### src/rtl/seg_pkg.sv
// Shared constants for the seven-segment scanner: active-low glyph table
// for hex digits (segment order {a,b,c,d,e,f,g}) and the all-off pattern.
package seg_pkg;

   localparam logic [6:0] SEG_OFF = 7'b1111111;

   localparam logic [6:0] SEG_LUT [16] = '{
      7'b0000001, 7'b1001111, 7'b0010010, 7'b0000110,
      7'b1001100, 7'b0100100, 7'b0100000, 7'b0001111,
      7'b0000000, 7'b0000100, 7'b0001000, 7'b1100000,
      7'b0110001, 7'b1000010, 7'b0110000, 7'b0111000
   };

   function automatic logic [6:0] seg_of(input logic [3:0] v);
      return SEG_LUT[v];
   endfunction

endpackage

### src/rtl/seg_slot_timer.sv
// Digit-slot timing: prescaler, scan index and post-advance dead-time counter.
module seg_slot_timer #(
   parameter int NUM_DIGITS  = 8,
   parameter int CLK_DIV     = 5000,
   parameter int DEAD_CYCLES = 2,
   localparam int AW         = $clog2(NUM_DIGITS)
) (
   input  logic          clk,
   input  logic          rst_n,
   output logic [AW-1:0] idx,
   output logic          dead,
   output logic          slot_tick
);

   localparam int CW = $clog2(CLK_DIV);
   localparam int DW = $clog2(DEAD_CYCLES + 2);

   logic [CW-1:0] cnt;
   logic [DW-1:0] dead_cnt;

   assign slot_tick = (cnt == CW'(CLK_DIV - 1));
   assign dead      = (dead_cnt != '0);

   always_ff @(posedge clk or negedge rst_n) begin
      if (!rst_n) begin
         cnt      <= '0;
         idx      <= '0;
         dead_cnt <= '0;
      end else begin
         cnt <= slot_tick ? '0 : cnt + 1'b1;
         if (slot_tick) begin
            idx      <= (idx == AW'(NUM_DIGITS - 1)) ? '0 : idx + 1'b1;
            dead_cnt <= DW'(DEAD_CYCLES);
         end else if (dead) begin
            dead_cnt <= dead_cnt - 1'b1;
         end
      end
   end

endmodule

### src/rtl/seg_scan_display.sv
// Multiplexed seven-segment controller: per-digit storage, slot timer and a
// registered output stage driving one-hot anodes and active-low segments.
module seg_scan_display
   import seg_pkg::*;
#(
   parameter int NUM_DIGITS  = 8,
   parameter int CLK_DIV     = 5000,
   parameter int DEAD_CYCLES = 2,
   localparam int AW         = $clog2(NUM_DIGITS)
) (
   input  logic                  clk,
   input  logic                  rst_n,
   input  logic                  wr_en,
   input  logic [AW-1:0]         wr_addr,
   input  logic [3:0]            wr_data,
   input  logic                  wr_dp,
   input  logic                  clr,
   output logic [NUM_DIGITS-1:0] anode,
   output logic [6:0]            seg,
   output logic                  dp_n,
   output logic                  slot_tick
);

   logic [NUM_DIGITS-1:0][3:0] val;
   logic [NUM_DIGITS-1:0]      dp;
   logic [NUM_DIGITS-1:0]      valid;
   logic [AW-1:0]              idx;
   logic                       dead;
   logic                       addr_ok;
   logic                       show;

   seg_slot_timer #(
      .NUM_DIGITS  (NUM_DIGITS),
      .CLK_DIV     (CLK_DIV),
      .DEAD_CYCLES (DEAD_CYCLES)
   ) u_timer (
      .clk       (clk),
      .rst_n     (rst_n),
      .idx       (idx),
      .dead      (dead),
      .slot_tick (slot_tick)
   );

   assign addr_ok = (int'(wr_addr) < NUM_DIGITS);

   // The tick cycle is blanked as well, so the registered anode is dark for
   // DEAD_CYCLES+1 cycles after every advance and never shows a stale digit.
   assign show = valid[idx] && !dead && !slot_tick;

   always_ff @(posedge clk or negedge rst_n) begin
      if (!rst_n) begin
         val   <= '0;
         dp    <= '0;
         valid <= '0;
      end else if (clr) begin
         dp    <= '0;
         valid <= '0;
      end else if (wr_en && addr_ok) begin
         val[wr_addr]   <= wr_data;
         dp[wr_addr]    <= wr_dp;
         valid[wr_addr] <= 1'b1;
      end
   end

   always_ff @(posedge clk or negedge rst_n) begin
      if (!rst_n) begin
         anode <= '0;
         seg   <= SEG_OFF;
         dp_n  <= 1'b1;
      end else if (show) begin
         anode <= NUM_DIGITS'(1) << idx;
         seg   <= seg_of(val[idx]);
         dp_n  <= ~dp[idx];
      end else begin
         anode <= '0;
         seg   <= SEG_OFF;
         dp_n  <= 1'b1;
      end
   end

endmodule

### config.mk
export PLATFORM = asap7
export DESIGN_NAME = seg_scan_display
export DESIGN_NICKNAME = d
export VERILOG_FILES = /design/src/rtl/seg_pkg.sv /design/src/rtl/seg_slot_timer.sv /design/src/rtl/seg_scan_display.sv
export SDC_FILE = /design/constraint.sdc
export NUM_CORES = 1
export LEC_CHECK = 0
export CAP_MARGIN = 25
export CORE_ASPECT_RATIO = 2
export CORE_MARGIN = 0.75
export CORE_UTILIZATION = 51
export CORNER = TC
export DETAILED_ROUTE_END_ITERATION = 6
export DONT_BUFFER_PORTS = 1
export GPL_TIMING_DRIVEN = 0
export PLACE_DENSITY = 0.8
export SLEW_MARGIN = 20
export SYNTH_ARGS = -nofsm -noshare
export SYNTH_HDL_FRONTEND = slang
export SYNTH_SLANG_ARGS = --single-unit
### constraint.sdc
# times in ps, capacitances in fF
create_clock -name clk -period 630 [get_ports clk]
set_input_delay 126 -clock clk [delete_from_list [all_inputs] [get_ports clk]]
set_output_delay 126 -clock clk [all_outputs]
set_load 1 [all_outputs]
# == After elaboration in Yosys (flattened, before gate mapping) ==
# Memories as Yosys holds them, arrays and structs flattened.
# Index checks and enable logic that the tools add are counted.
# Widths: inputs -> output; s select.
# totals
regBits,82
n_memories,1
out_inout_bits,17
mem_bits_ro,112
ramBits,0
elab_cells,65
latch_bits,0
input_bits,12
# mem_list
memory,depth,width,read_ports,rd_ports_with_merged_regs,wr,line,rtl
(name not given),16,7,1,0,0,seg_pkg.sv:15,return SEG_LUT[v];
# op_classes
reduce_logical,9
n_addsub,3
bitwise_logic,4
muxes,25
n_mul,0
shift,1
div_mod_pow,0
eq_ne,2
order_cmp,4
# op_table
operator,n
$mux 8,5
$bwmux 32,1
$mux 7,3
$add 13x1->13 const B,1
$eq 13x13->1 const B,1
$mux 13,1
$bmux 4 s3,1
$demux 4 s3,1
$bwmux 8,1
$lt 3x4->1 const B,2
$mux 4,2
$or 8x8->8,1
$shl 1x3->8 const A,1
$bmux 1 s3,2
$reduce_bool 2->1,3
$ge 5x5->1 const B,1
$not 4->5,1
$mux 1,4
$mux 2,2
$add 3x1->3 const B,1
$demux 1 s3,1
$eq 3x3->1 const B,1
$ge 3x1->1 const B,1
$logic_and 1x1->1,3
other kinds (5),7

# == Depth between registers and ports, before layout ==
# Gate-level depths: netlist of run 1.
# depth
ltp_word,7
mapped_depth,8
mapped_depth_nobuf,7

# == Hierarchy ==
# From an unflattened synthesis of run 1, not the netlist that was laid out.
# hier_totals
hier_cells,419
hier_area_um2,62.038
# by_module_without_submodules
module,instances,seq_area_each_um2,cells_each,area_each_um2
seg_scan_display,1,24.261,345,49.776
seg_slot_timer,1,6.823,74,12.262

# == Worst setup path before layout of run 1 ==
# OpenSTA, ideal clock, no wires.
# synth_timing
path_type,register -> register
startpoint,register u_timer.cnt[0]
endpoint,register u_timer.cnt[12]
arrival_ps,295.8
required_time_ps,609.9
path_buffers,0
setup_ps,20.1
period_less_slack_ps,315.9
path_stages_with_launch,8
slack_ps,314.1
path_cell_list,DFFASRHQNx1 OR3x2 OR2x6 OR3x2 OR2x6 OR3x1 OAI21x1 AND3x2
# synth_between
elab_chain_len,2
# synth_lines
element,line,rtl
"start, declared",seg_slot_timer.sv:18,logic [CW-1:0] cnt;
"start signal, assigned",seg_slot_timer.sv:30,cnt <= slot_tick ? '0 : cnt + 1'b1;
$add 13x1->13 or $eq 13x13->1 (tied branches),"seg_slot_timer.sv:30, seg_slot_timer.sv:21",
$mux 13 *,seg_slot_timer.sv:30,
# Mark *: on every way between the ends. The rest lies on a longest branch, timed or not.
# A chain may end at the register's enable or synchronous reset.

# == Worst setup path in the final report of run 1 ==
# layout_timing
startpoint,register u_timer.cnt[0]
endpoint,output slot_tick
# layout_between
elab_chain_len,1
# layout_lines
element,line,rtl
$eq 13x13->1,seg_slot_timer.sv:21,assign slot_tick = (cnt == CW'(CLK_DIV - 1));
"end, declared",seg_scan_display.sv:21,output logic slot_tick
# Every way passes these cells.

==> out/metrics.yaml, run 1 <==
run_status:
  status: "finished clean"
logic_synthesis:
  syn-cell-area_um2: 60.39
  ys_types: 39
  synth-seq-cells: 82
  synth-seq-area-share_pct: 51.47
  netlist_instances: 393
  postSynthAreaPerCell_um2: 0.1537
  yosys_warnings: 1
routing:
  firstDrtPassIters: 4
  dr.first_iter.drc_count: 60
  antenna_left: 0
  wl_m2_um: 310
  wl_per_cell_um: 1.852
  wl_m4_um: 70
  remaining_drc_errors: 0
  viasPerCell: 6.405
  wl_um: 1115
  wl_m3_um: 670
  num_vias: 3856
grt:
  track_usage_pct: 9.305
  grt_pass1_wl_um: 1832
  grt_max_degree: 83
  grt_pass1_vias: 3817
  grt-ovfl-total: 0
clock_network:
  ctsResizeCount: 0
  hold_buffers: 0
  cts.sinks: 82
  cts_buffer_depth: 2
  cts_setup_buffers: 0
  clk_latency_ps: 64
  cts_max_level: 3
  cts_buffers: 9
  cts_root_buf: "BUFx4"
  cts_tree: "built"
  path_clk_slew_ps: 27
sta:
  hold_viol_final: 0
  rsz0062_at_grt: "false"
  maxSlewViolCount: 0
  max_slew_margin_pct: 60.40
  finalCriticalPeriod_ps: 368.6
  fin_tns_setup_ps: 0
  worst_slew_pin_slew_ps: 126.7
  clock_skew_ps: 4.944
  min_period_over_period_pct: 58.50
  setup_viol_count_final: 0
  max_freq_ghz: 2.713
  hold_ws_ps: 34.44
placement:
  dp_cells: 586
  dpl_cell_area_um2: 67.20
  gp_congestion: 0.5769
  port_buffers: 0
  dpl.hpwl_um: 852.8
setup_path:
  cp_cell_sequence: "OR3x2 > INVx1 > AND4x1"
  critPathMaxStageDelay_ps: 76
  r2r_slack_ps: 278
  critPathKind: "flip-flop to output pin"
  cp.arrival_ps: 243
  worstPathRequired_ps: 504
  worstReg2RegEnd: "seg[5]"
  path_max_fanout: 4
  end_kind: "output pin"
  rr_worst_depth: 7
  critPathBufInv: 1
  worst_setup_path_start_kind: "flip-flop"
  cp_top_family: "simple AND/OR/NAND/NOR gates"
  worstReg2RegStart: "u_timer.idx[1]"
  cp_slowest_cell: "DFFASRHQNx1"
cells_and_area:
  drive_gt1_share_pct: 26.33
  fin_area_um2: 69.27
  num_antenna_cells: 0
  fillers: 613
  syn_to_final_growth_pct: 14.70
  utilization_pct: 59.75
  num-nets-final: 497
  stdcell_count: 602
floorplan:
  core_um2: 115.9
  ios: 29
  die_area_um2: 155.3
  die_w_um: 9.194
  start_util_pct: 52.09
  die_h_um: 16.89
  rows: 56
flow_run:
  drv_cap: 0
pwr:
  ir_worst_vdd_v: 0.001344
  power.density_nw_per_um2: 4488
  p_leak_nw: 46.58
hold_path:
  hold_path.class: "primary input to async pin"
synthesized netlist by cell type:
master | count | area, um2
AND2x2 | 20 | 1.750
AND3x1 | 22 | 1.925
AND3x2 | 1 | 0.1021
AND4x1 | 7 | 0.7144
AND5x1 | 1 | 0.1166
AO21x1 | 23 | 2.012
AO221x1 | 6 | 0.8748
AO222x2 | 1 | 0.1750
AO32x1 | 2 | 0.2333
AOI211x1 | 2 | 0.3499
AOI21x1 | 9 | 1.050
AOI221x1 | 2 | 0.4082
AOI22x1 | 2 | 0.2916
BUFx2 | 11 | 0.8019
BUFx3 | 4 | 0.3499
BUFx4f | 1 | 0.1166
DFFASRHQNx1 | 82 | 31.08
INVx1 | 36 | 1.575
INVx2 | 1 | 0.05832
INVx3 | 1 | 0.07290
MAJx2 | 1 | 0.1312
NAND2x1 | 44 | 3.849
NAND2x2 | 1 | 0.1458
NAND3x2 | 1 | 0.2916
NOR2x1 | 19 | 1.662
NOR2x2 | 1 | 0.1458
NOR3x1 | 1 | 0.1604
OA211x2 | 18 | 2.100
OA21x2 | 28 | 2.858
OAI21x1 | 7 | 0.8165
OR2x2 | 10 | 0.8748
OR2x6 | 2 | 0.3499
OR3x1 | 10 | 0.8748
OR3x2 | 2 | 0.2041
OR3x4 | 1 | 0.1312
OR4x1 | 4 | 0.4082
TIEHIx1 | 1 | 0.04374
XNOR2x2 | 3 | 0.4811
XOR2x2 | 5 | 0.8019
worst reg2reg max path: stages (launching register included):
cell         delay, ps
DFFASRHQNx1         86
BUFx4f              39
NOR2x2              23
AO32x1              39
AOI221x1            56
AND2x2              45
AO21x1              21
AO221x1             27
cell families after synthesis:
logic type | count (synthesis) | share of synthesized area (%)
AND/OR/NAND/NOR | 147 | 22.69
flip-flops | 82 | 51.47
XOR/XNOR | 8 | 2.125
adder cells (fa/ha/maj) | 1 | 0.2173
other | 1 | 0.07243
AO/OA/AOI/OAI | 100 | 18.49
buffers and inverters | 54 | 4.925
metal layers:
metal  global-route usage (%)  part of all wire (%)
M2                      15.06                    28
M3                      22.89                    60
M4                      2.307                   6.3
M5                      4.687                   5.7
M6                          0                     0
M7                          0                     0
where the power goes:
part	internal [mW]	switching, mW
logic	0.0347	0.0289
clock network	0.0476	0.0550
registers	0.133	0.0113
layout make-up:
type	count	area, um2	area share [%]
plain buffers	16	1.268	1.831
clock buffers	12	1.502	2.168
clock inverters	4	0.5686	0.8209
inverters	38	1.706	2.463
multi-input cells	256	26.29	37.95
flip-flops and latches	82	31.08	44.87
well taps	112	3.266	4.715
tie cells	82	3.587	5.178
state kept, by name, indices dropped and copies added, names as in the netlist:
register and cells:
val 32, u_timer.cnt 13, anode 8, dp 8
valid 8, seg 7, u_timer.idx 3, u_timer.dead_cnt 2
dp_n 1
metrics by stage:
step           setup WS [ps]  power [mW]
6_report               261.4      0.3109
5_1_grt                252.2      0.3201
4_1_cts                260.2      0.3107
3_5_place_dp           282.0      0.2109
3_3_place_gp           287.8      0.2093
2_1_floorplan          314.1      0.2049
worst max-delay path by stage:
stage                              start               to  depth (start not counted)  slack (ps)
after floorplan           u_timer.cnt[0]  u_timer.cnt[12]                          7         314
after global placement    u_timer.idx[1]           seg[5]                          8         288
after detailed placement  u_timer.idx[1]           seg[5]                          8         282
after CTS                 u_timer.cnt[0]        slot_tick                          3         260
after global routing      u_timer.cnt[0]        slot_tick                          3         252
final                     u_timer.cnt[0]        slot_tick                          3         261
cell usage in the layout, fill, tap and decap left out, types with 11 or more instances in the layout:
cell	instances
DFFASRHQNx1	82
TIEHIx1	82
NAND2x1	44
INVx1	36
OA21x2	28
AO21x1	23
AND3x1	22
AND2x2	20
NOR2x1	19
OA211x2	18
BUFx2	11
(Power assumes the default switching activity.)
==> inputs of run 2 (changes only) <==
--- a/config.mk
+++ b/config.mk
@@ -5,6 +5,7 @@
 export SDC_FILE = /design/constraint.sdc
 export NUM_CORES = 1
 export LEC_CHECK = 0
+export ABC_AREA = 1
 export CAP_MARGIN = 25
 export CORE_ASPECT_RATIO = 2
 export CORE_MARGIN = 0.75
@@ -13,7 +14,7 @@
 export DETAILED_ROUTE_END_ITERATION = 6
 export DONT_BUFFER_PORTS = 1
 export GPL_TIMING_DRIVEN = 0
-export PLACE_DENSITY = 0.8
+export PLACE_DENSITY = 0.82
 export SLEW_MARGIN = 20
 export SYNTH_ARGS = -nofsm -noshare
 export SYNTH_HDL_FRONTEND = slang
==> constraint.sdc (replaced) <==
# times in ps, capacitances in fF
create_clock -name clk -period 305 [get_ports clk]
set_input_delay 61 -clock clk [delete_from_list [all_inputs] [get_ports clk]]
set_output_delay 61 -clock clk [all_outputs]
set_load 1 [all_outputs]
==> run 2 against run 1 <==
  * The flow now finishes with violations (negative setup slack)
  * Non-clock buffer count rose by 14
  * Sequential power rose by 100%
  * Setup slack got worse by 260 ps
  * Highest routed layer unchanged
  * Sequential share of layout area fell by 5.3 points
  * Die area rose by 11%
  * Global-route usage fell by 0.25 points
  * Sequential cell count did not move
  * Clock power rose by 98%
==> out/metrics.yaml, run 2 <==
logic_synthesis:
  yosysTopAreaCellShare_pct: 45.56
  netlist_instances: 478
  ys_types: 33
  yosys.area.top_type: "DFFASRHQNx1"
  synth_area_leaders: "DFFASRHQNx1 46%, NOR2x1 6.5%, OA21x2 6.1%"
  postSynthAreaPerCell_um2: 0.1427
  syn-cell-area_um2: 68.23
  synth_ff_type: "DFFASRHQNx1"
  yosys_warnings: 1
  synthArstFlopShare_pct: 100.0
  synth_common_cells: "85 x INVx1, 82 x DFFASRHQNx1, 51 x NOR2x1"
  synth-seq-cells: 82
  yosysMostFrequentCell: "INVx1"
  synth-seq-area-share_pct: 45.56
clock_network:
  path_clk_slew_ps: 24
  cts_buffers: 9
  cts_max_level: 3
  cts_tree: "built"
  clk_latency_ps: 65
  cts.sinks: 82
  cts_root_buf: "BUFx4"
  cts_buffer_depth: 2
setup_path:
  path_max_fanout: 6
  worst_setup_path_start_kind: "flip-flop"
  worstPathRequired_ps: 244
  r2r_slack_ps: 7
  cp.arrival_ps: 247
  end_kind: "output pin"
  critPathKind: "flip-flop to output pin"
cells_and_area:
  reg_top3: "val: 32 flops, u_timer.cnt: 13 flops"
  largest_reg_flops: 32
  syn_to_final_growth_pct: 15.17
  num_antenna_cells: 0
  stdcell_count: 710
  final_cell_mix: "85 x INVx1, 82 x DFFASRHQNx1, 82 x TIEHIx1"
  fillers: 668
  drive_gt1_share_pct: 23.22
  max_flop_register: "val"
  num-nets-final: 597
  mostFrequentLayoutCell: "INVx1"
sta:
  finalCriticalPeriod_ps: 307.9
  max_freq_ghz: 3.248
  rsz0062_at_grt: "true"
  setup_ws_ps: -2.916
  hold_viol_final: 0
  max_slew_margin_pct: 53.30
  clock_skew_ps: 4.675
  worst_slew_pin_slew_ps: 149.4
  setup_viol_count_final: 1
  hold_ws_ps: 8.206
  min_period_over_period_pct: 101.0
  maxSlewViolCount: 0
floorplan:
  die_w_um: 9.679
  die_area_um2: 172.8
  start_util_pct: 51.66
  ios: 29
  core_um2: 132.1
  rows: 60
  die_h_um: 17.86
pwr:
  finalPower_mw: 0.6691
  clockPowerShare_pct: 30.5
  ir_worst_vdd_v: 0.002533
  combPwrFrac_pct: 25.8
  p_sw_share_pct: 34.48
  power.density_nw_per_um2: 8515
  intPower_mw: 0.4383
  p_seq_share_pct: 43.7
  p_leak_nw: 58.90
  switching_power_mw: 0.2307
routing:
  wl_um: 1184
  wl_per_cell_um: 1.668
  viasPerCell: 6.035
  dr.first_iter.drc_count: 67
  antenna_left: 0
  firstDrtPassIters: 4
  remaining_drc_errors: 0
  num_vias: 4285
placement:
  dpl.hpwl_um: 894.9
  dp_cells: 679
  port_buffers: 0
  post-place-ws_ps: 6.761
  gp_congestion: 0.5484
run_status:
  status: "finished, violations left"
  failed_checks: "negative setup slack"
grt:
  grt-ovfl-total: 0
  grt_pass1_vias: 4114
  grt_pass1_wl_um: 1948
  grt_max_degree: 83
  track_usage_pct: 9.053
flow_run:
  drv_cap: 0
hold_path:
  hold_path.class: "primary input to flip-flop"
## run 2: changes by cell type in the layout (fill, tap and decap cells not counted), sizes merged, moves of 15 or more
cell,delta
INV,+51
NOR2,+41
OAI21,+20
AOI21,+19
OA211,-17
BUF,+15
## run 2: cell families after synthesis
group	after synthesis	share of synthesized area, %
DFF	82	45.56
buffers and inverters	104	9.957
AOI/OAI and AO/OA	138	21.90
other	1	0.06410
xor gates and xnor gates	8	1.880
and+or+nand+nor	145	20.64
## run 2: repair_timing
action | CTS | global route
pin swaps | 2 | 9
setup endpoints to repair | 1 | 7
setup buffers | 1 | 5
cloned | 0 | 0
hold buffers | 6 | 3
hold endpoints to repair | 103 | 10
## run 2: power by group through the flow
stage	registers [mW]	logic, mW	clock network (mW)
final	0.292	0.173	0.204
after global routing	0.294	0.183	0.216
after CTS	0.292	0.165	0.206
after detailed placement	0.299	0.155	0
after global placement	0.298	0.152	0
after floorplan	0.297	0.144	0
## run 2: path summary, 6_finish.rpt
check | startpoint | end | cells past startpoint
worst min register to register | u_timer.cnt[0] | u_timer.cnt[0] | 0
min in group asynchronous | rst_n | anode[4] | 2
max in group asynchronous | rst_n | seg[0] | 2
worst min-delay path | clr | dp[1] | 2
worst max register to register | u_timer.idx[0] | seg[3] | 11
worst max-delay path | u_timer.cnt[0] | slot_tick | 4
## run 2: final cells by class
type / instances / area, um2 / share of cell area (%)
sequential: 82 / 31.08 / 39.55
multi-input combinational: 291 / 30.50 / 38.81
tap: 120 / 3.499 / 4.453
inverter: 89 / 4.184 / 5.325
timing repair buffer: 15 / 1.283 / 1.633
buffer: 15 / 2.654 / 3.377
clock buffer: 13 / 1.545 / 1.967
tie: 82 / 3.587 / 4.564
clock inverter: 3 / 0.2479 / 0.3154
## run 2: critical path: stages (launching register included)
cell,delay [ps]
DFFASRHQNx1,72
NOR2x1,20
AND3x2,34
AND4x1,33
BUFx6f,23
## run 2: through the flow
step                      cell area (um2)  setup TNS (ps)  util, %
after floorplan                     71.78               0        -
after global placement              75.28               0    56.99
after detailed placement            75.28               0    56.99
after CTS                           77.77          -6.636    58.87
after global routing                78.59          -18.89    59.49
final                               78.59          -2.916    59.49
## run 2: metal layers
metal | part of all wire [%] | wire [um] | track usage (%) | vias up
M1 | - | - | - | 1651
M2 | 29 | 347 | 16.90 | 2372
M3 | 60 | 713 | 21.46 | 235
M4 | 7.4 | 88 | 2.134 | 27
M5 | 3.0 | 36 | 2.995 | 0
M6 | 0 | 0 | 0 | 0
M7 | 0 | 0 | 0 | -
==> inputs of run 3 (changes only) <==
--- a/config.mk
+++ b/config.mk
@@ -6,15 +6,16 @@
 export NUM_CORES = 1
 export LEC_CHECK = 0
 export ABC_AREA = 1
+export BUFFER_PORTS_ARGS = -buffer_cell BUFx4_ASAP7_75t_R
 export CAP_MARGIN = 25
 export CORE_ASPECT_RATIO = 2
 export CORE_MARGIN = 0.75
 export CORE_UTILIZATION = 51
 export CORNER = TC
 export DETAILED_ROUTE_END_ITERATION = 6
-export DONT_BUFFER_PORTS = 1
 export GPL_TIMING_DRIVEN = 0
-export PLACE_DENSITY = 0.82
+export PLACE_DENSITY = 0.84
+export RECOVER_POWER = 50
 export SLEW_MARGIN = 20
 export SYNTH_ARGS = -nofsm -noshare
 export SYNTH_HDL_FRONTEND = slang
==> run 3 against run 2 <==
  * The run ends with max-slew violations, negative setup slack unresolved
  * Register-to-register slack about the same
  * Highest routed layer unchanged
  * Clock power down 4%
  * Largest power group unchanged
  * Critical endpoint unchanged
  * Sequential cell count stayed put
==> out/metrics.yaml, run 3 (synthesis results as in run 2) <==
setup_path:
  cp.arrival_ps: 258
  end_kind: "output pin"
  worstPathRequired_ps: 244
  path_max_fanout: 4
  critPathMaxStageDelay_ps: 73
  critPathKind: "flip-flop to output pin"
  worst_setup_path_start_kind: "flip-flop"
  cp_cell_sequence: "NOR2x1 > AND3x1 > AND4x1 > BUFx6f"
  cp_slowest_cell: "DFFASRHQNx1"
floorplan:
  die_w_um: 9.679
  ios: 29
  core_um2: 132.1
  die_area_um2: 172.8
  die_h_um: 17.86
  start_util_pct: 51.66
  rows: 60
flow_run:
  drv_cap: 0
routing:
  firstDrtPassIters: 3
  wl_m4_um: 102
  remaining_drc_errors: 0
  wl_per_cell_um: 1.656
  num_vias: 4447
  wl_m3_um: 736
  wl_um: 1222
  dr.first_iter.drc_count: 78
  antenna_left: 0
  viasPerCell: 6.026
  wl_m2_um: 349
sta:
  setup_ws_ps: -13.98
  max_slew_margin_pct: -27.82
  maxSlewViolCount: 83
  hold_ws_ps: 24.77
  rsz0062_at_grt: "true"
  max_freq_ghz: 3.135
  clock_skew_ps: 4.246
  worst_slew_pin_slew_ps: 409.0
  hold_viol_final: 0
  min_period_over_period_pct: 104.6
  setup_viol_count_final: 1
  finalCriticalPeriod_ps: 319.0
placement:
  dpl.hpwl_um: 914.1
  gp_congestion: 0.5654
  port_buffers: 28
cells_and_area:
  syn_to_final_growth_pct: 19.81
  fillers: 644
  final_cell_mix: "85 x INVx1, 82 x DFFASRHQNx1, 82 x TIEHIx1"
  max_flop_register: "val"
  multi_input_area_um2: 30.72
  regArea_um2: 31.08
  drive_gt1_share_pct: 27.02
  num_antenna_cells: 0
  largest_reg_flops: 32
  reg_top3: "val: 32 flops, u_timer.cnt: 13 flops"
  num-nets-final: 625
  mostFrequentLayoutCell: "INVx1"
run_status:
  failed_checks: "max-slew violations, negative setup slack"
  status: "finished, violations left"
clock_network:
  path_clk_slew_ps: 25
  cts_buffers: 9
  hold_buffers: 0
  cts_max_level: 3
  cts_buffer_depth: 2
  cts_root_buf: "BUFx4"
  cts_tree: "built"
  clk_latency_ps: 64
  cts.sinks: 82
pwr:
  intPower_mw: 0.4380
  switching_power_mw: 0.2357
  finalPower_mw: 0.6737
  power.density_nw_per_um2: 8241
  p_leak_nw: 65.29
  p_seq_share_pct: 43.6
  combPwrFrac_pct: 27.5
  clockPowerShare_pct: 28.9
  ir_worst_vdd_v: 0.002550
  p_sw_share_pct: 34.98
grt:
  track_usage_pct: 9.175
  grt-ovfl-total: 0
  grt_pass1_wl_um: 1977
  grt_max_degree: 83
  grt_pass1_vias: 4275
hold_path:
  hold_path.class: "primary input to flip-flop"
==> run 3: cell count changes in the layout (fill, tap and decap cells not counted), sizes merged <==
cell  change
BUF      +28
==> run 3: worst paths after layout <==
check | slack, ps | endpoint | cells past startpoint | start
max | -14 | slot_tick | 4 | u_timer.cnt[0]
min | 25 | val[7] | 2 | wr_data[3]
max reg2reg | 7 | seg[4] | 11 | u_timer.idx[0]
min reg2reg | 53 | u_timer.cnt[0] | 0 | u_timer.cnt[0]
max in group asynchronous | 61 | seg[1] | 1 | rst_n
min in group asynchronous | 65 | anode[5] | 1 | rst_n
==> run 3: what timing repair did <==
item	CTS	global route
pin swaps	3	10
endpoints found under the setup margin	1	3
gates resized for setup	4	9
cloned	0	1
setup buffers	2	13
==> run 3: per-stage QoR <==
step | setup WS, ps | area (um2) | utilization [%] | TNS, ps | instances
after CTS | -21.93 | 80.12 | 60.65 | -21.93 | 725
after global placement | 12.49 | 78.13 | 59.15 | 0 | 707
after global routing | -21.66 | 81.75 | 61.89 | -25.03 | 738
after detailed placement | 7.033 | 78.13 | 59.15 | 0 | 707
after floorplan | 28.43 | 71.78 | - | 0 | 559
final | -13.98 | 81.75 | 61.89 | -13.98 | 738
==> run 3: final cells by class <==
class                      count  share of cell area, %
sequential                    82                  38.02
timing repair buffer          44                  5.333
clock buffer                  13                  1.730
tap                          120                  4.280
multi-input combinational    291                  37.58
clock inverter                 3                 0.3389
inverter                      89                  5.119
tie                           82                  4.387
buffer                        14                  3.210
==> run 3: power by group through the flow <==
stage               clock (mW)  combinational [mW]  sequential (mW)
finish                   0.195               0.185            0.293
floorplan                    0               0.144            0.297
global route             0.207               0.195            0.295
detailed placement           0               0.170            0.300
global placement             0               0.166            0.299
CTS                      0.197               0.171            0.292
==> run 3: per-layer routing <==
metal | GRT usage (%) | up-vias | share of wire (%)
M3 | 21.92 | 233 | 60
M1 | - | 1707 | -
M6 | 0 | 0 | 0
M5 | 2.807 | 0 | 2.8
M4 | 2.257 | 36 | 8.3
M7 | 0 | - | 0
M2 | 17.05 | 2471 | 29
==> run 3: worst max-delay path: cells and delay by family (launching register included) <==
family | cells | cell delay, ps
DFF | 1 | 73
buffers and inverters | 1 | 21
and+or+nand+nor | 3 | 99
